--- src/rtl/imem_loader_if.sv ---
// imem_loader_if
//   Bundles the byte-stream handshake and the pipeline word-load port that
//   pass between a program source, the loader and the pipeline top.
//   Signals:
//     byte_valid  - source has a stream byte on byte_data
//     byte_data   - stream byte, little-endian within each word
//     byte_ready  - loader will take the byte at the next rising edge
//     wr_en       - address/instruction carry a word to be written
//     address     - byte address of the word being written
//     instruction - assembled 32-bit word
//   Modports:
//     master - host / pipeline side (drives the stream, receives writes)
//     slave  - loader side
interface imem_loader_if;
  logic        byte_valid;
  logic [7:0]  byte_data;
  logic        byte_ready;
  logic        wr_en;
  logic [31:0] address;
  logic [31:0] instruction;

  modport master (
    output byte_valid, byte_data,
    input  byte_ready, wr_en, address, instruction
  );

  modport slave (
    input  byte_valid, byte_data,
    output byte_ready, wr_en, address, instruction
  );
endinterface

--- src/rtl/imem_loader.sv ---
// imem_loader
//   Program-load front end for the pipeline top. Receives a two-byte word
//   count N followed by 4*N little-endian instruction bytes, writes each
//   assembled word to the pipeline load port, then raises start.
//   Ports:
//     clk          - system clock, rising edge
//     rst_n        - asynchronous active-low reset
//     load_req     - one-cycle pulse that opens a new load session
//     bus          - stream handshake and word-load port (slave view)
//     start        - pipeline run enable, high only in RUN
//     busy         - a load session is in progress
//     err          - sticky flag for an out-of-range word count
//     words_loaded - words written during the current session
module imem_loader #(
  parameter logic [31:0] BASE_ADDR = 32'h0000_0000,
  parameter int          MAX_WORDS = 256
) (
  input  logic          clk,
  input  logic          rst_n,
  input  logic          load_req,
  imem_loader_if.slave  bus,
  output logic          start,
  output logic          busy,
  output logic          err,
  output logic [15:0]   words_loaded
);

  localparam logic [15:0] MAX_N = 16'(MAX_WORDS);

  typedef enum logic [2:0] {
    IDLE, HDR0, HDR1, DATA, WRITE, RUN, ERR
  } state_t;

  state_t      state;
  state_t      next_state;
  logic [7:0]  n_lo;
  logic [15:0] n_words;
  logic [1:0]  lane;
  logic [23:0] word_buf;

  logic        xfer;
  logic        restart;
  logic [15:0] n_hdr;
  logic [15:0] words_next;

  assign xfer       = bus.byte_valid && bus.byte_ready;
  assign n_hdr      = {bus.byte_data, n_lo};
  assign words_next = words_loaded + 16'd1;
  // load_req only counts in the non-busy states; a running session cannot be aborted
  assign restart    = load_req && (state == IDLE || state == RUN || state == ERR);

  // State register
  always_ff @(posedge clk or negedge rst_n) begin
    if (!rst_n) state <= IDLE;
    else        state <= next_state;
  end

  // Next-state logic
  always_comb begin
    next_state = state;
    case (state)
      IDLE, RUN, ERR: if (load_req) next_state = HDR0;
      HDR0:           if (xfer) next_state = HDR1;
      HDR1: begin
        if (xfer) begin
          if (n_hdr == 16'd0 || n_hdr > MAX_N) next_state = ERR;
          else                                 next_state = DATA;
        end
      end
      DATA:           if (xfer && lane == 2'd3) next_state = WRITE;
      WRITE:          next_state = (words_next == n_words) ? RUN : DATA;
      default:        next_state = IDLE;
    endcase
  end

  // Decoded outputs
  always_comb begin
    bus.byte_ready = 1'b0;
    bus.wr_en      = 1'b0;
    busy           = 1'b0;
    case (state)
      HDR0, HDR1, DATA: begin
        bus.byte_ready = 1'b1;
        busy           = 1'b1;
      end
      WRITE: begin
        bus.wr_en = 1'b1;
        busy      = 1'b1;
      end
      default: ;
    endcase
  end

  // Datapath: header capture, word assembly, write port and status flags.
  // start/err are registered from next_state so they track RUN/ERR exactly
  // without decode glitches. address/instruction are loaded on the lane-3
  // transfer so they are valid throughout WRITE and hold afterwards.
  always_ff @(posedge clk or negedge rst_n) begin
    if (!rst_n) begin
      n_lo            <= '0;
      n_words         <= '0;
      lane            <= '0;
      word_buf        <= '0;
      words_loaded    <= '0;
      bus.address     <= '0;
      bus.instruction <= '0;
      start           <= 1'b0;
      err             <= 1'b0;
    end else begin
      start <= (next_state == RUN);
      err   <= (next_state == ERR);
      if (restart) begin
        words_loaded <= '0;
        lane         <= '0;
      end
      if (state == HDR0 && xfer) n_lo <= bus.byte_data;
      if (state == HDR1 && xfer) n_words <= n_hdr;
      if (state == DATA && xfer) begin
        lane <= lane + 2'd1;
        case (lane)
          2'd0: word_buf[7:0]   <= bus.byte_data;
          2'd1: word_buf[15:8]  <= bus.byte_data;
          2'd2: word_buf[23:16] <= bus.byte_data;
          default: begin
            bus.instruction <= {bus.byte_data, word_buf};
            bus.address     <= BASE_ADDR + {14'd0, words_loaded, 2'b00};
          end
        endcase
      end
      if (state == WRITE) words_loaded <= words_next;
    end
  end

endmodule
--- src/flat_wrapper.sv ---
// flat-port wrapper written by rule: the top's interface ports become plain ports
module imem_loader_flat 
#(
  parameter logic [31:0] BASE_ADDR = 32'h0000_0000,
  parameter int          MAX_WORDS = 256
)
  (clk, rst_n, load_req, start, busy, err, words_loaded, bus_byte_valid, bus_byte_data, bus_byte_ready, bus_wr_en, bus_address, bus_instruction);
  imem_loader_if bus_i ();
  input  logic clk;
  input  logic rst_n;
  input  logic load_req;
  output logic start;
  output logic busy;
  output logic err;
  output logic [15:0] words_loaded;
  input wire logic [$bits(bus_i.byte_valid)-1:0] bus_byte_valid;
  input wire logic [$bits(bus_i.byte_data)-1:0] bus_byte_data;
  output wire logic [$bits(bus_i.byte_ready)-1:0] bus_byte_ready;
  output wire logic [$bits(bus_i.wr_en)-1:0] bus_wr_en;
  output wire logic [$bits(bus_i.address)-1:0] bus_address;
  output wire logic [$bits(bus_i.instruction)-1:0] bus_instruction;
  assign bus_i.byte_valid = bus_byte_valid;
  assign bus_i.byte_data = bus_byte_data;
  assign bus_byte_ready = bus_i.byte_ready;
  assign bus_wr_en = bus_i.wr_en;
  assign bus_address = bus_i.address;
  assign bus_instruction = bus_i.instruction;
  imem_loader #(.BASE_ADDR(BASE_ADDR), .MAX_WORDS(MAX_WORDS)) u_core (.clk(clk), .rst_n(rst_n), .load_req(load_req), .bus(bus_i), .start(start), .busy(busy), .err(err), .words_loaded(words_loaded));
endmodule
--- config.mk ---
export PLATFORM = asap7
export DESIGN_NAME = imem_loader_flat
export DESIGN_NICKNAME = d
export VERILOG_FILES = /design/src/rtl/imem_loader_if.sv /design/src/rtl/imem_loader.sv /design/src/flat_wrapper.sv
export SDC_FILE = /design/constraint.sdc
export NUM_CORES = 1
export LEC_CHECK = 0
export ABC_CLOCK_PERIOD_IN_PS = 588
export BUFFER_PORTS_ARGS = -buffer_cell BUFx2_ASAP7_75t_R
export CAP_MARGIN = 10
export CORE_ASPECT_RATIO = 0.5
export CORE_MARGIN = 1.2
export CORE_UTILIZATION = 50
export CORNER = WC
export DETAILED_ROUTE_END_ITERATION = 8
export PLACE_DENSITY_LB_ADDON = 0.05
export SKIP_LAST_GASP = 1
export SYNTH_ARGS = -nofsm -noshare
export SYNTH_HDL_FRONTEND = slang
export SYNTH_SLANG_ARGS = --single-unit
--- constraint.sdc ---
# times in ps, capacitances in fF
create_clock -name clk -period 588 [get_ports clk]
set_input_delay 117.6 -clock clk [delete_from_list [all_inputs] [get_ports clk]]
set_output_delay 117.6 -clock clk [all_outputs]
set_load 2 [all_outputs]
==> results of run 1 <==
## worst max path at each step
stage	slack (ps)	cells past startpoint	to	startpoint
after floorplan	27	8	u_core.start	u_core.words_loaded[2]
after CTS	25	5	busy	u_core.state[1]
after global placement	61	8	u_core.start	u_core.words_loaded[8]
after detailed placement	61	8	u_core.start	u_core.words_loaded[4]
after global routing	9	5	busy	u_core.state[1]
final	27	5	busy	u_core.state[1]
## power breakdown
part           total (mW)  switching [mW]  internal [mW]
Clock               0.205          0.0814          0.123
Combinational       0.350           0.168          0.182
Sequential          0.343          0.0513          0.291
Total               0.898           0.301          0.596
## worst max-delay path, delay by kind of cell, from the launching register on
family	cells	cell delay [ps]
and+or+nand+nor	3	126
buffers and inverters	2	57
DFF	1	139
## cells by family after synthesis
family          Yosys count  synth area share, %
fa+ha+maj                 1                0.152
compound gates          162                 18.8
flops                   119                 52.2
buf+inv                 126                 8.17
other cells               2                0.101
simple gates            142                 15.1
xor+xnor                 29                 5.44
## sequential cells by signal (all words and copies together) (netlist names)
signal,cells
u_core.start,1
u_core.lane,2
u_core.err,1
u_core.word_buf,24
u_core.words_loaded,16
u_core.state,3
u_core.n_lo,8
u_core.bus.address,16
u_core.n_words,16
u_core.bus.instruction,32
## synth_stat cells (5+ instances only)
cell type	count	area [um^2]
OR2x2_ASAP7_75t_R	12	1.05
AND2x2_ASAP7_75t_R	13	1.14
AO21x1_ASAP7_75t_R	71	6.21
NAND2x1_ASAP7_75t_R	39	3.41
OAI21x1_ASAP7_75t_R	11	1.28
XNOR2x2_ASAP7_75t_R	22	3.53
AOI21x1_ASAP7_75t_R	12	1.40
AND3x1_ASAP7_75t_R	17	1.49
BUFx2_ASAP7_75t_R	48	3.50
OR4x1_ASAP7_75t_R	5	0.510
NOR2x1_ASAP7_75t_R	35	3.06
DFFASRHQNx1_ASAP7_75t_R	119	45.1
OA21x2_ASAP7_75t_R	59	6.02
OR3x1_ASAP7_75t_R	8	0.700
INVx1_ASAP7_75t_R	76	3.32
## routing by layer
layer	vias up	part of all wire (%)	global-route usage, %	routed length (um)
M7	-	0	0	0
M6	2	0	0	0
M5	2	3.2	2.46	56
M4	70	11	3.07	192
M3	364	45	16.2	806
M2	3395	40	22.2	717
M1	2137	-	-	-
## layout make-up
cell class	count	area (um^2)	area share, %
tie	135	5.90	5.72
multi-input combinational	334	34.1	33.0
inverter	76	3.32	3.22
clock inverter	9	0.773	0.748
clock buffer	23	4.30	4.17
tap	66	1.92	1.86
sequential	119	45.1	43.7
timing repair buffer	104	7.79	7.54
## per-stage QoR
stage,hold slack [ps],instances
2_1_floorplan,83.8,714
3_3_place_gp,89.4,834
3_5_place_dp,90.2,834
4_1_cts,26.9,866
5_1_grt,22.8,866
6_report,16.8,866
==> flow_summary.html, run 1 <==
<table>
<tr><th>Metric</th><th>Value</th></tr>
<tr><th colspan="2">Cells and area</th></tr>
<tr><td>Fin nets</td><td>799</td></tr>
<tr><td>Fin area</td><td>103 um^2</td></tr>
<tr><td>Fill count</td><td>921</td></tr>
<tr><td>Final design utilization</td><td>62.6%</td></tr>
<tr><td>Count of inserted antenna diode cells</td><td>0</td></tr>
<tr><td>Synthesis-to-layout area growth</td><td>19.5%</td></tr>
<tr><td>Commonest non-fill, non-tap cells in the layout</td><td>119 x DFFASRHQNx1_ASAP7_75t_R, 119 x TIEHIx1_ASAP7_75t_R, 100 x BUFx2_ASAP7_75t_R</td></tr>
<tr><td>Share of final-layout standard cells stronger than drive strength 1</td><td>31.6%</td></tr>
<tr><th colspan="2">Clock tree</th></tr>
<tr><td>Clock tree from TritonCTS</td><td>built</td></tr>
<tr><td>Number of post-CTS setup repair buffers</td><td>0</td></tr>
<tr><td>Clock slew at reported path FFs</td><td>21 ps</td></tr>
<tr><td>Number of clock buffers inserted by TritonCTS</td><td>17</td></tr>
<tr><td>Number of buffers between clock root and the deepest sink</td><td>2</td></tr>
<tr><td>Cts-stage hold buffer count</td><td>0</td></tr>
<tr><td>Resized cells post-CTS</td><td>0</td></tr>
<tr><td>Buffer cell driving the clock tree root</td><td>BUFx4_ASAP7_75t_R</td></tr>
<tr><td>Number of H-tree levels</td><td>4</td></tr>
<tr><td>Number of sinks handled by clock tree synthesis</td><td>119</td></tr>
<tr><td>Worst-Skew Late Latency</td><td>123 ps</td></tr>
<tr><th colspan="2">Critical path</th></tr>
<tr><td>Endpoint type of the worst setup path</td><td>output port</td></tr>
<tr><td>Setup slack on the worst flop-to-flop path</td><td>52 ps</td></tr>
<tr><td>Crit Reg-Reg Endpoint</td><td>u_core.start</td></tr>
<tr><td>Critical path class</td><td>flop to output port</td></tr>
<tr><td>CP peak stage delay</td><td>139 ps</td></tr>
<tr><td>WP data required</td><td>470 ps</td></tr>
<tr><td>Worst reg-to-reg path cell count</td><td>8</td></tr>
<tr><td>RR Startpoint</td><td>u_core.words_loaded[8]</td></tr>
<tr><td>Worst endpoint data arrival time</td><td>444 ps</td></tr>
<tr><td>Slowest cell on the critical path</td><td>DFFASRHQNx1_ASAP7_75t_R</td></tr>
<tr><td>CP startpoint kind</td><td>flop</td></tr>
<tr><td>Maximum fanout along the worst path</td><td>10</td></tr>
<tr><td>CP dominant cell by count</td><td>OR2x2_ASAP7_75t_R</td></tr>
<tr><td>List of cells traversed by the critical path</td><td>NAND2x1 &gt; OR2x2 &gt; INVx1 &gt; OR2x2 &gt; BUFx2</td></tr>
<tr><th colspan="2">Place</th></tr>
<tr><td>Post-detail-place hpwl</td><td>1.26 mm</td></tr>
<tr><td>Setup slack at placement</td><td>60.9 ps</td></tr>
<tr><td>Post-place instance area</td><td>98.2 um^2</td></tr>
<tr><td>Port bufs</td><td>80</td></tr>
<tr><td>Global placement routability congestion</td><td>0.549</td></tr>
<tr><th colspan="2">STA</th></tr>
<tr><td>Worst-case headroom to the max-slew limit</td><td>33.7%</td></tr>
<tr><td>Final worst path period share</td><td>95.5%</td></tr>
<tr><td>Final Slew Violations</td><td>0</td></tr>
<tr><td>RSZ-0062 raised after global routing</td><td>no</td></tr>
<tr><td>Worst Max-Slew Pin Slew</td><td>212 ps</td></tr>
<tr><td>Final number of setup-violating endpoints</td><td>0</td></tr>
<tr><td>Min Clock Period, post-route</td><td>561 ps</td></tr>
<tr><td>Worst setup skew after layout</td><td>8.63 ps</td></tr>
<tr><td>Total negative slack for setup checks</td><td>0 ps</td></tr>
<tr><td>Worst setup margin</td><td>26.7 ps</td></tr>
<tr><td>Final number of hold-violating endpoints</td><td>0</td></tr>
<tr><td>Highest clock rate</td><td>1.78 GHz</td></tr>
<tr><th colspan="2">Yosys</th></tr>
<tr><td>Fraction of registers with async set or reset after synthesis</td><td>100%</td></tr>
<tr><td>Netlist cell types</td><td>35</td></tr>
<tr><td>Sequential element share of the synthesized area</td><td>52.2%</td></tr>
<tr><td>Synth Warn #</td><td>1</td></tr>
<tr><td>Instance count of the mapped netlist</td><td>581</td></tr>
<tr><td>Post-synth top flop</td><td>DFFASRHQNx1_ASAP7_75t_R</td></tr>
<tr><td>Synth Register Bits</td><td>119</td></tr>
<tr><td>Avg Cell Area, Syn</td><td>0.149 um^2</td></tr>
<tr><td>Cell area after synthesis</td><td>86.4 um^2</td></tr>
<tr><th colspan="2">Global route</th></tr>
<tr><td>Via count of the first global-routing pass</td><td>5,233</td></tr>
<tr><td>First-pass GRT wire length</td><td>2.76 mm</td></tr>
<tr><td>Overall Global Routing Usage</td><td>8.87%</td></tr>
<tr><td>Largest net degree at the start of global routing</td><td>62</td></tr>
<tr><td>Aggregate global routing overflow</td><td>0</td></tr>
<tr><th colspan="2">Floorplanning</th></tr>
<tr><td>DIE AREA</td><td>245 um^2</td></tr>
<tr><td>Row count</td><td>33</td></tr>
<tr><td>Starting density of the core</td><td>52.3%</td></tr>
<tr><td>Die outline width</td><td>21.0 um</td></tr>
<tr><td>Height of the die</td><td>11.7 um</td></tr>
<tr><td>Top Ports</td><td>97</td></tr>
<tr><td>Core outline area</td><td>165 um^2</td></tr>
<tr><th colspan="2">Detailed routing</th></tr>
<tr><td>Drt via density</td><td>6.89</td></tr>
<tr><td>Via count of the routed design</td><td>5,970</td></tr>
<tr><td>DRC</td><td>0</td></tr>
<tr><td>Total iterations of the first detailed-routing run</td><td>4</td></tr>
<tr><td>Final wirelength</td><td>1.77 mm</td></tr>
<tr><td>Remaining antenna violation count</td><td>0</td></tr>
<tr><td>Routed length per placed instance</td><td>2.05 um</td></tr>
<tr><td>Drt first-iter violations</td><td>160</td></tr>
<tr><th colspan="2">Run</th></tr>
<tr><td>MaxCap Viol Count</td><td>0</td></tr>
<tr><th colspan="2">Outcome</th></tr>
<tr><td>Result of the run</td><td>finished clean</td></tr>
<tr><th colspan="2">Power and ir drop</th></tr>
<tr><td>Worst IR Drop VDD</td><td>0.00309 V</td></tr>
<tr><td>Ratio of total power to cell area</td><td>8700 mW/mm^2</td></tr>
<tr><td>Leak Pwr</td><td>998 nW</td></tr>
<tr><td>Total Power</td><td>0.898 mW</td></tr>
<tr><th colspan="2">Hold path</th></tr>
<tr><td>Hold Crit Class</td><td>input pin to async pin</td></tr>
</table>
Note: power is estimated with default switching activity, not from simulation.
==> inputs of run 2 (changes only) <==
--- a/config.mk
+++ b/config.mk
@@ -5,6 +5,7 @@
 export SDC_FILE = /design/constraint.sdc
 export NUM_CORES = 1
 export LEC_CHECK = 0
+export ABC_AREA = 1
 export ABC_CLOCK_PERIOD_IN_PS = 588
 export BUFFER_PORTS_ARGS = -buffer_cell BUFx2_ASAP7_75t_R
 export CAP_MARGIN = 10
==> run 2 against run 1 <==
  * Non-clock buffer count fell by 11
  * Sequential cell count did not move
  * Clock skew rose by 0.87 ps
  * Register-to-register slack got worse by 30 ps
  * Hold slack got worse by 5.0 ps
  * Clock power barely moved
  * Synthesized cell count rose by 13%
  * Via count rose by 2.3%
  * Sequential share of layout area fell by 2.2 points
  * Critical path type is now flop to flop
  * Largest cell class unchanged
==> flow_summary.html, run 2 <==
<table>
<tr><th>Metric</th><th>Value</th></tr>
<tr><th colspan="2">Clock tree</th></tr>
<tr><td>Number of sinks handled by clock tree synthesis</td><td>119 (unchanged)</td></tr>
<tr><td>Buffer cell driving the clock tree root</td><td>BUFx4_ASAP7_75t_R</td></tr>
<tr><td>Worst-Skew Late Latency</td><td>126 ps (+3 ps)</td></tr>
<tr><td>Number of clock buffers inserted by TritonCTS</td><td>17 (unchanged)</td></tr>
<tr><td>Clock tree from TritonCTS</td><td>built</td></tr>
<tr><td>Number of post-CTS setup repair buffers</td><td>0 (unchanged)</td></tr>
<tr><td>Number of buffers between clock root and the deepest sink</td><td>2 (unchanged)</td></tr>
<tr><td>Number of H-tree levels</td><td>4 (unchanged)</td></tr>
<tr><td>Clock slew at reported path FFs</td><td>24 ps (+2 ps)</td></tr>
<tr><th colspan="2">Hold path</th></tr>
<tr><td>Hold Crit Class</td><td>input pin to async pin</td></tr>
<tr><th colspan="2">Critical path</th></tr>
<tr><td>Slowest cell on the critical path</td><td>DFFASRHQNx1_ASAP7_75t_R</td></tr>
<tr><td>Worst reg-to-reg path cell count</td><td>10 (+2)</td></tr>
<tr><td>RR Startpoint</td><td>u_core.words_loaded[0]</td></tr>
<tr><td>Critical path class</td><td>flop to flop</td></tr>
<tr><td>Endpoint type of the worst setup path</td><td>flop</td></tr>
<tr><td>Crit Reg-Reg Endpoint</td><td>u_core.start</td></tr>
<tr><td>List of cells traversed by the critical path</td><td>NOR2x2 &gt; NAND2x2 &gt; NOR2x2 &gt; AND2x2 &gt; NOR2x1 &gt; XNOR2x2 &gt; NOR3x1 &gt; NAND2x1 &gt; OAI21x1 &gt; AND2x2</td></tr>
<tr><td>CP peak stage delay</td><td>119 ps (-20 ps)</td></tr>
<tr><td>Maximum fanout along the worst path</td><td>7 (-3)</td></tr>
<tr><td>Worst endpoint data arrival time</td><td>656 ps (+212 ps)</td></tr>
<tr><td>WP data required</td><td>678 ps (+207 ps)</td></tr>
<tr><td>Setup slack on the worst flop-to-flop path</td><td>22 ps (-30 ps)</td></tr>
<tr><td>CP startpoint kind</td><td>flop</td></tr>
<tr><th colspan="2">Power and ir drop</th></tr>
<tr><td>Worst IR Drop VDD</td><td>0.00224 V (-28%)</td></tr>
<tr><td>Leak Pwr</td><td>1050 nW (+5.4%)</td></tr>
<tr><td>Ratio of total power to cell area</td><td>6970 mW/mm^2 (-20%)</td></tr>
<tr><th colspan="2">Cells and area</th></tr>
<tr><td>Count of non-filler cells in the finished layout</td><td>935 (+8.0%)</td></tr>
<tr><td>Final design utilization</td><td>60.1% (-2.4 points)</td></tr>
<tr><td>Largest register FFs</td><td>32 (unchanged)</td></tr>
<tr><td>Fin nets</td><td>864 (+8.1%)</td></tr>
<tr><td>Commonest non-fill, non-tap cells in the layout</td><td>119 x DFFASRHQNx1_ASAP7_75t_R, 119 x TIEHIx1_ASAP7_75t_R, 104 x NOR2x1_ASAP7_75t_R</td></tr>
<tr><td>Largest Register</td><td>u_core.bus.instruction</td></tr>
<tr><td>Registers with the most flip-flops</td><td>u_core.bus.instruction: 32 flops, u_core.word_buf: 24 flops</td></tr>
<tr><td>Share of final-layout standard cells stronger than drive strength 1</td><td>23.1% (-8.5 points)</td></tr>
<tr><td>Synthesis-to-layout area growth</td><td>17.9%</td></tr>
<tr><td>Count of inserted antenna diode cells</td><td>0 (unchanged)</td></tr>
<tr><td>Fill count</td><td>1,019 (+11%)</td></tr>
<tr><th colspan="2">Yosys</th></tr>
<tr><td>Post-synth top area share</td><td>48.9% (-3.3 points)</td></tr>
<tr><td>Top cell type by total area after synthesis</td><td>DFFASRHQNx1_ASAP7_75t_R</td></tr>
<tr><td>Netlist cell types</td><td>32 (-8.6%)</td></tr>
<tr><td>Instance count of the mapped netlist</td><td>655 (+13%)</td></tr>
<tr><td>Cell area after synthesis</td><td>92.2 um^2 (+6.7%)</td></tr>
<tr><td>Synth Register Bits</td><td>119 (unchanged)</td></tr>
<tr><td>Top-count cell post-synth</td><td>DFFASRHQNx1_ASAP7_75t_R</td></tr>
<tr><td>Most numerous cell types in the synthesized netlist</td><td>119 x DFFASRHQNx1_ASAP7_75t_R, 104 x NOR2x1_ASAP7_75t_R, 96 x INVx1_ASAP7_75t_R</td></tr>
<tr><td>Post-synth top flop</td><td>DFFASRHQNx1_ASAP7_75t_R</td></tr>
<tr><td>Synth Warn #</td><td>1 (unchanged)</td></tr>
<tr><td>Avg Cell Area, Syn</td><td>0.141 um^2 (-5.4%)</td></tr>
<tr><td>Fraction of registers with async set or reset after synthesis</td><td>100% (unchanged)</td></tr>
<tr><td>Synth area leaders</td><td>DFFASRHQNx1_ASAP7_75t_R 49%, NOR2x1_ASAP7_75t_R 9.9%, AO21x1_ASAP7_75t_R 6.8%, NAND2x1_ASAP7_75t_R 5.8%, INVx1_ASAP7_75t_R 4.6%</td></tr>
<tr><td>Sequential element share of the synthesized area</td><td>48.9% (-3.3 points)</td></tr>
<tr><th colspan="2">STA</th></tr>
<tr><td>Worst Max-Slew Pin Slew</td><td>199 ps (-13.5 ps)</td></tr>
<tr><td>Worst-case headroom to the max-slew limit</td><td>37.9% (+4.2 points)</td></tr>
<tr><td>Highest clock rate</td><td>1.77 GHz (-0.85%)</td></tr>
<tr><td>Final worst path period share</td><td>96.3% (+0.81 points)</td></tr>
<tr><td>Total negative slack for setup checks</td><td>0 ps (unchanged)</td></tr>
<tr><td>Worst setup margin</td><td>22.0 ps (-4.79 ps)</td></tr>
<tr><td>Final Slew Violations</td><td>0 (unchanged)</td></tr>
<tr><td>RSZ-0062 raised after global routing</td><td>no</td></tr>
<tr><td>Final number of hold-violating endpoints</td><td>0 (unchanged)</td></tr>
<tr><td>Min Clock Period, post-route</td><td>566 ps (+4.79 ps)</td></tr>
<tr><td>Worst setup skew after layout</td><td>9.50 ps (+0.867 ps)</td></tr>
<tr><td>Final number of setup-violating endpoints</td><td>0 (unchanged)</td></tr>
<tr><th colspan="2">Detailed routing</th></tr>
<tr><td>Drt first-iter violations</td><td>151 (-5.6%)</td></tr>
<tr><td>Total iterations of the first detailed-routing run</td><td>3 (-1)</td></tr>
<tr><td>DRC</td><td>0 (unchanged)</td></tr>
<tr><td>Routed length per placed instance</td><td>1.95 um (-4.9%)</td></tr>
<tr><td>Drt via density</td><td>6.53 (-5.3%)</td></tr>
<tr><td>Final wirelength</td><td>1.82 mm (+2.7%)</td></tr>
<tr><td>Remaining antenna violation count</td><td>0 (unchanged)</td></tr>
<tr><td>Via count of the routed design</td><td>6,106 (+2.3%)</td></tr>
<tr><th colspan="2">Floorplanning</th></tr>
<tr><td>DIE AREA</td><td>259 um^2 (+5.6%)</td></tr>
<tr><td>Die outline width</td><td>21.6 um (+2.9%)</td></tr>
<tr><td>Height of the die</td><td>12 um (+2.6%)</td></tr>
<tr><td>Starting density of the core</td><td>51.0% (-1.3 points)</td></tr>
<tr><td>Top Ports</td><td>97 (unchanged)</td></tr>
<tr><td>Core outline area</td><td>181 um^2 (+9.5%)</td></tr>
<tr><td>Row count</td><td>35 (+6.1%)</td></tr>
<tr><th colspan="2">Global route</th></tr>
<tr><td>Overall Global Routing Usage</td><td>8.86% (-0.013 points)</td></tr>
<tr><td>Busiest metal layer after global routing</td><td>M2</td></tr>
<tr><td>Largest net degree at the start of global routing</td><td>57 (-8.1%)</td></tr>
<tr><td>Via count of the first global-routing pass</td><td>5,641 (+7.8%)</td></tr>
<tr><td>First-pass GRT wire length</td><td>2.92 mm (+5.8%)</td></tr>
<tr><td>Aggregate global routing overflow</td><td>0 (unchanged)</td></tr>
<tr><td>GRT M3 Usage</td><td>15.8% (-0.36 points)</td></tr>
<tr><td>M4 track demand over resource</td><td>3.10% (+0.030 points)</td></tr>
<tr><td>M2 demand-to-capacity share in global routing</td><td>22.1% (-0.088 points)</td></tr>
<tr><th colspan="2">Place</th></tr>
<tr><td>Port bufs</td><td>80 (unchanged)</td></tr>
<tr><td>Post-detail-place hpwl</td><td>1.30 mm (+3.4%)</td></tr>
<tr><td>Setup slack at placement</td><td>27.8 ps (-33.1 ps)</td></tr>
<tr><td>Number of placed cells counting well taps</td><td>903 (+8.3%)</td></tr>
<tr><td>Global placement routability congestion</td><td>0.554 (+0.80%)</td></tr>
<tr><th colspan="2">Run</th></tr>
<tr><td>MaxCap Viol Count</td><td>0 (unchanged)</td></tr>
<tr><th colspan="2">Outcome</th></tr>
<tr><td>Result of the run</td><td>finished clean</td></tr>
</table>
-- run 2: kinds of logic after synthesis --
| group | share of synthesized area, % |
|---|---|
| AOI/OAI and AO/OA | 16.7 |
| xor gates and xnor gates | 3.15 |
| buffers and inverters | 8.84 |
| DFF | 48.9 |
| other | 0.0949 |
| and+or+nand+nor | 22.2 |
-- run 2: how the worst max path moves through the flow --
stage,start,end,slack [ps]
floorplan,u_core.words_loaded[2],u_core.start,72
global placement,u_core.words_loaded[0],u_core.err,42
detailed placement,u_core.words_loaded[0],u_core.err,28
CTS,u_core.state[2],bus_wr_en,6
global route,u_core.words_loaded[0],u_core.start,0.6
finish,u_core.words_loaded[0],u_core.start,22
-- run 2: per-stage QoR --
stage	total power, mW	hold slack, ps	cell area [um^2]
floorplan	0.513	82.1	98.0
global placement	0.555	86.2	103
detailed placement	0.558	89.1	103
CTS	0.761	15.7	109
global route	0.786	11.4	109
finish	0.757	11.8	109
-- run 2: repair_timing --
action / CTS / global route
hold buffers: 0 / 0
resized for setup: 0 / 1
endpoints found under the setup margin: 0 / 1
hold endpoints to repair: 0 / 0
-- run 2: final cells by class --
type | count | area [um^2] | share of cell area [%]
Timing Repair Buffer | 93 | 6.98 | 6.43
Multi-Input combinational cell | 387 | 38.8 | 35.7
Inverter | 99 | 4.37 | 4.03
Clock inverter | 14 | 1.82 | 1.68
Clock buffer | 18 | 3.57 | 3.29
Sequential cell | 119 | 45.1 | 41.5
Tap cell | 70 | 2.04 | 1.88
Tie cell | 135 | 5.90 | 5.44
-- run 2: worst max-delay path, delay by kind of cell (launching register included) --
kind            cells  cell delay [ps]
compound gates      1               35
xor+xnor            1               62
flops               1              119
simple gates        8              311
-- run 2: routing by layer --
metal / wire (um) / part of all wire (%) / vias up
M7: 0 / 0 / -
M6: 0 / 0 / 0
M5: 65 / 3.6 / 0
M4: 167 / 9.2 / 72
M3: 813 / 45 / 322
M2: 774 / 43 / 3419
M1: - / - / 2293
-- run 2: power breakdown --
part | switching (mW) | leakage (nW) | internal, mW
clock | 0.0921 | 97.7 | 0.111
sequential | 0.0502 | 281 | 0.244
combinational | 0.133 | 674 | 0.126
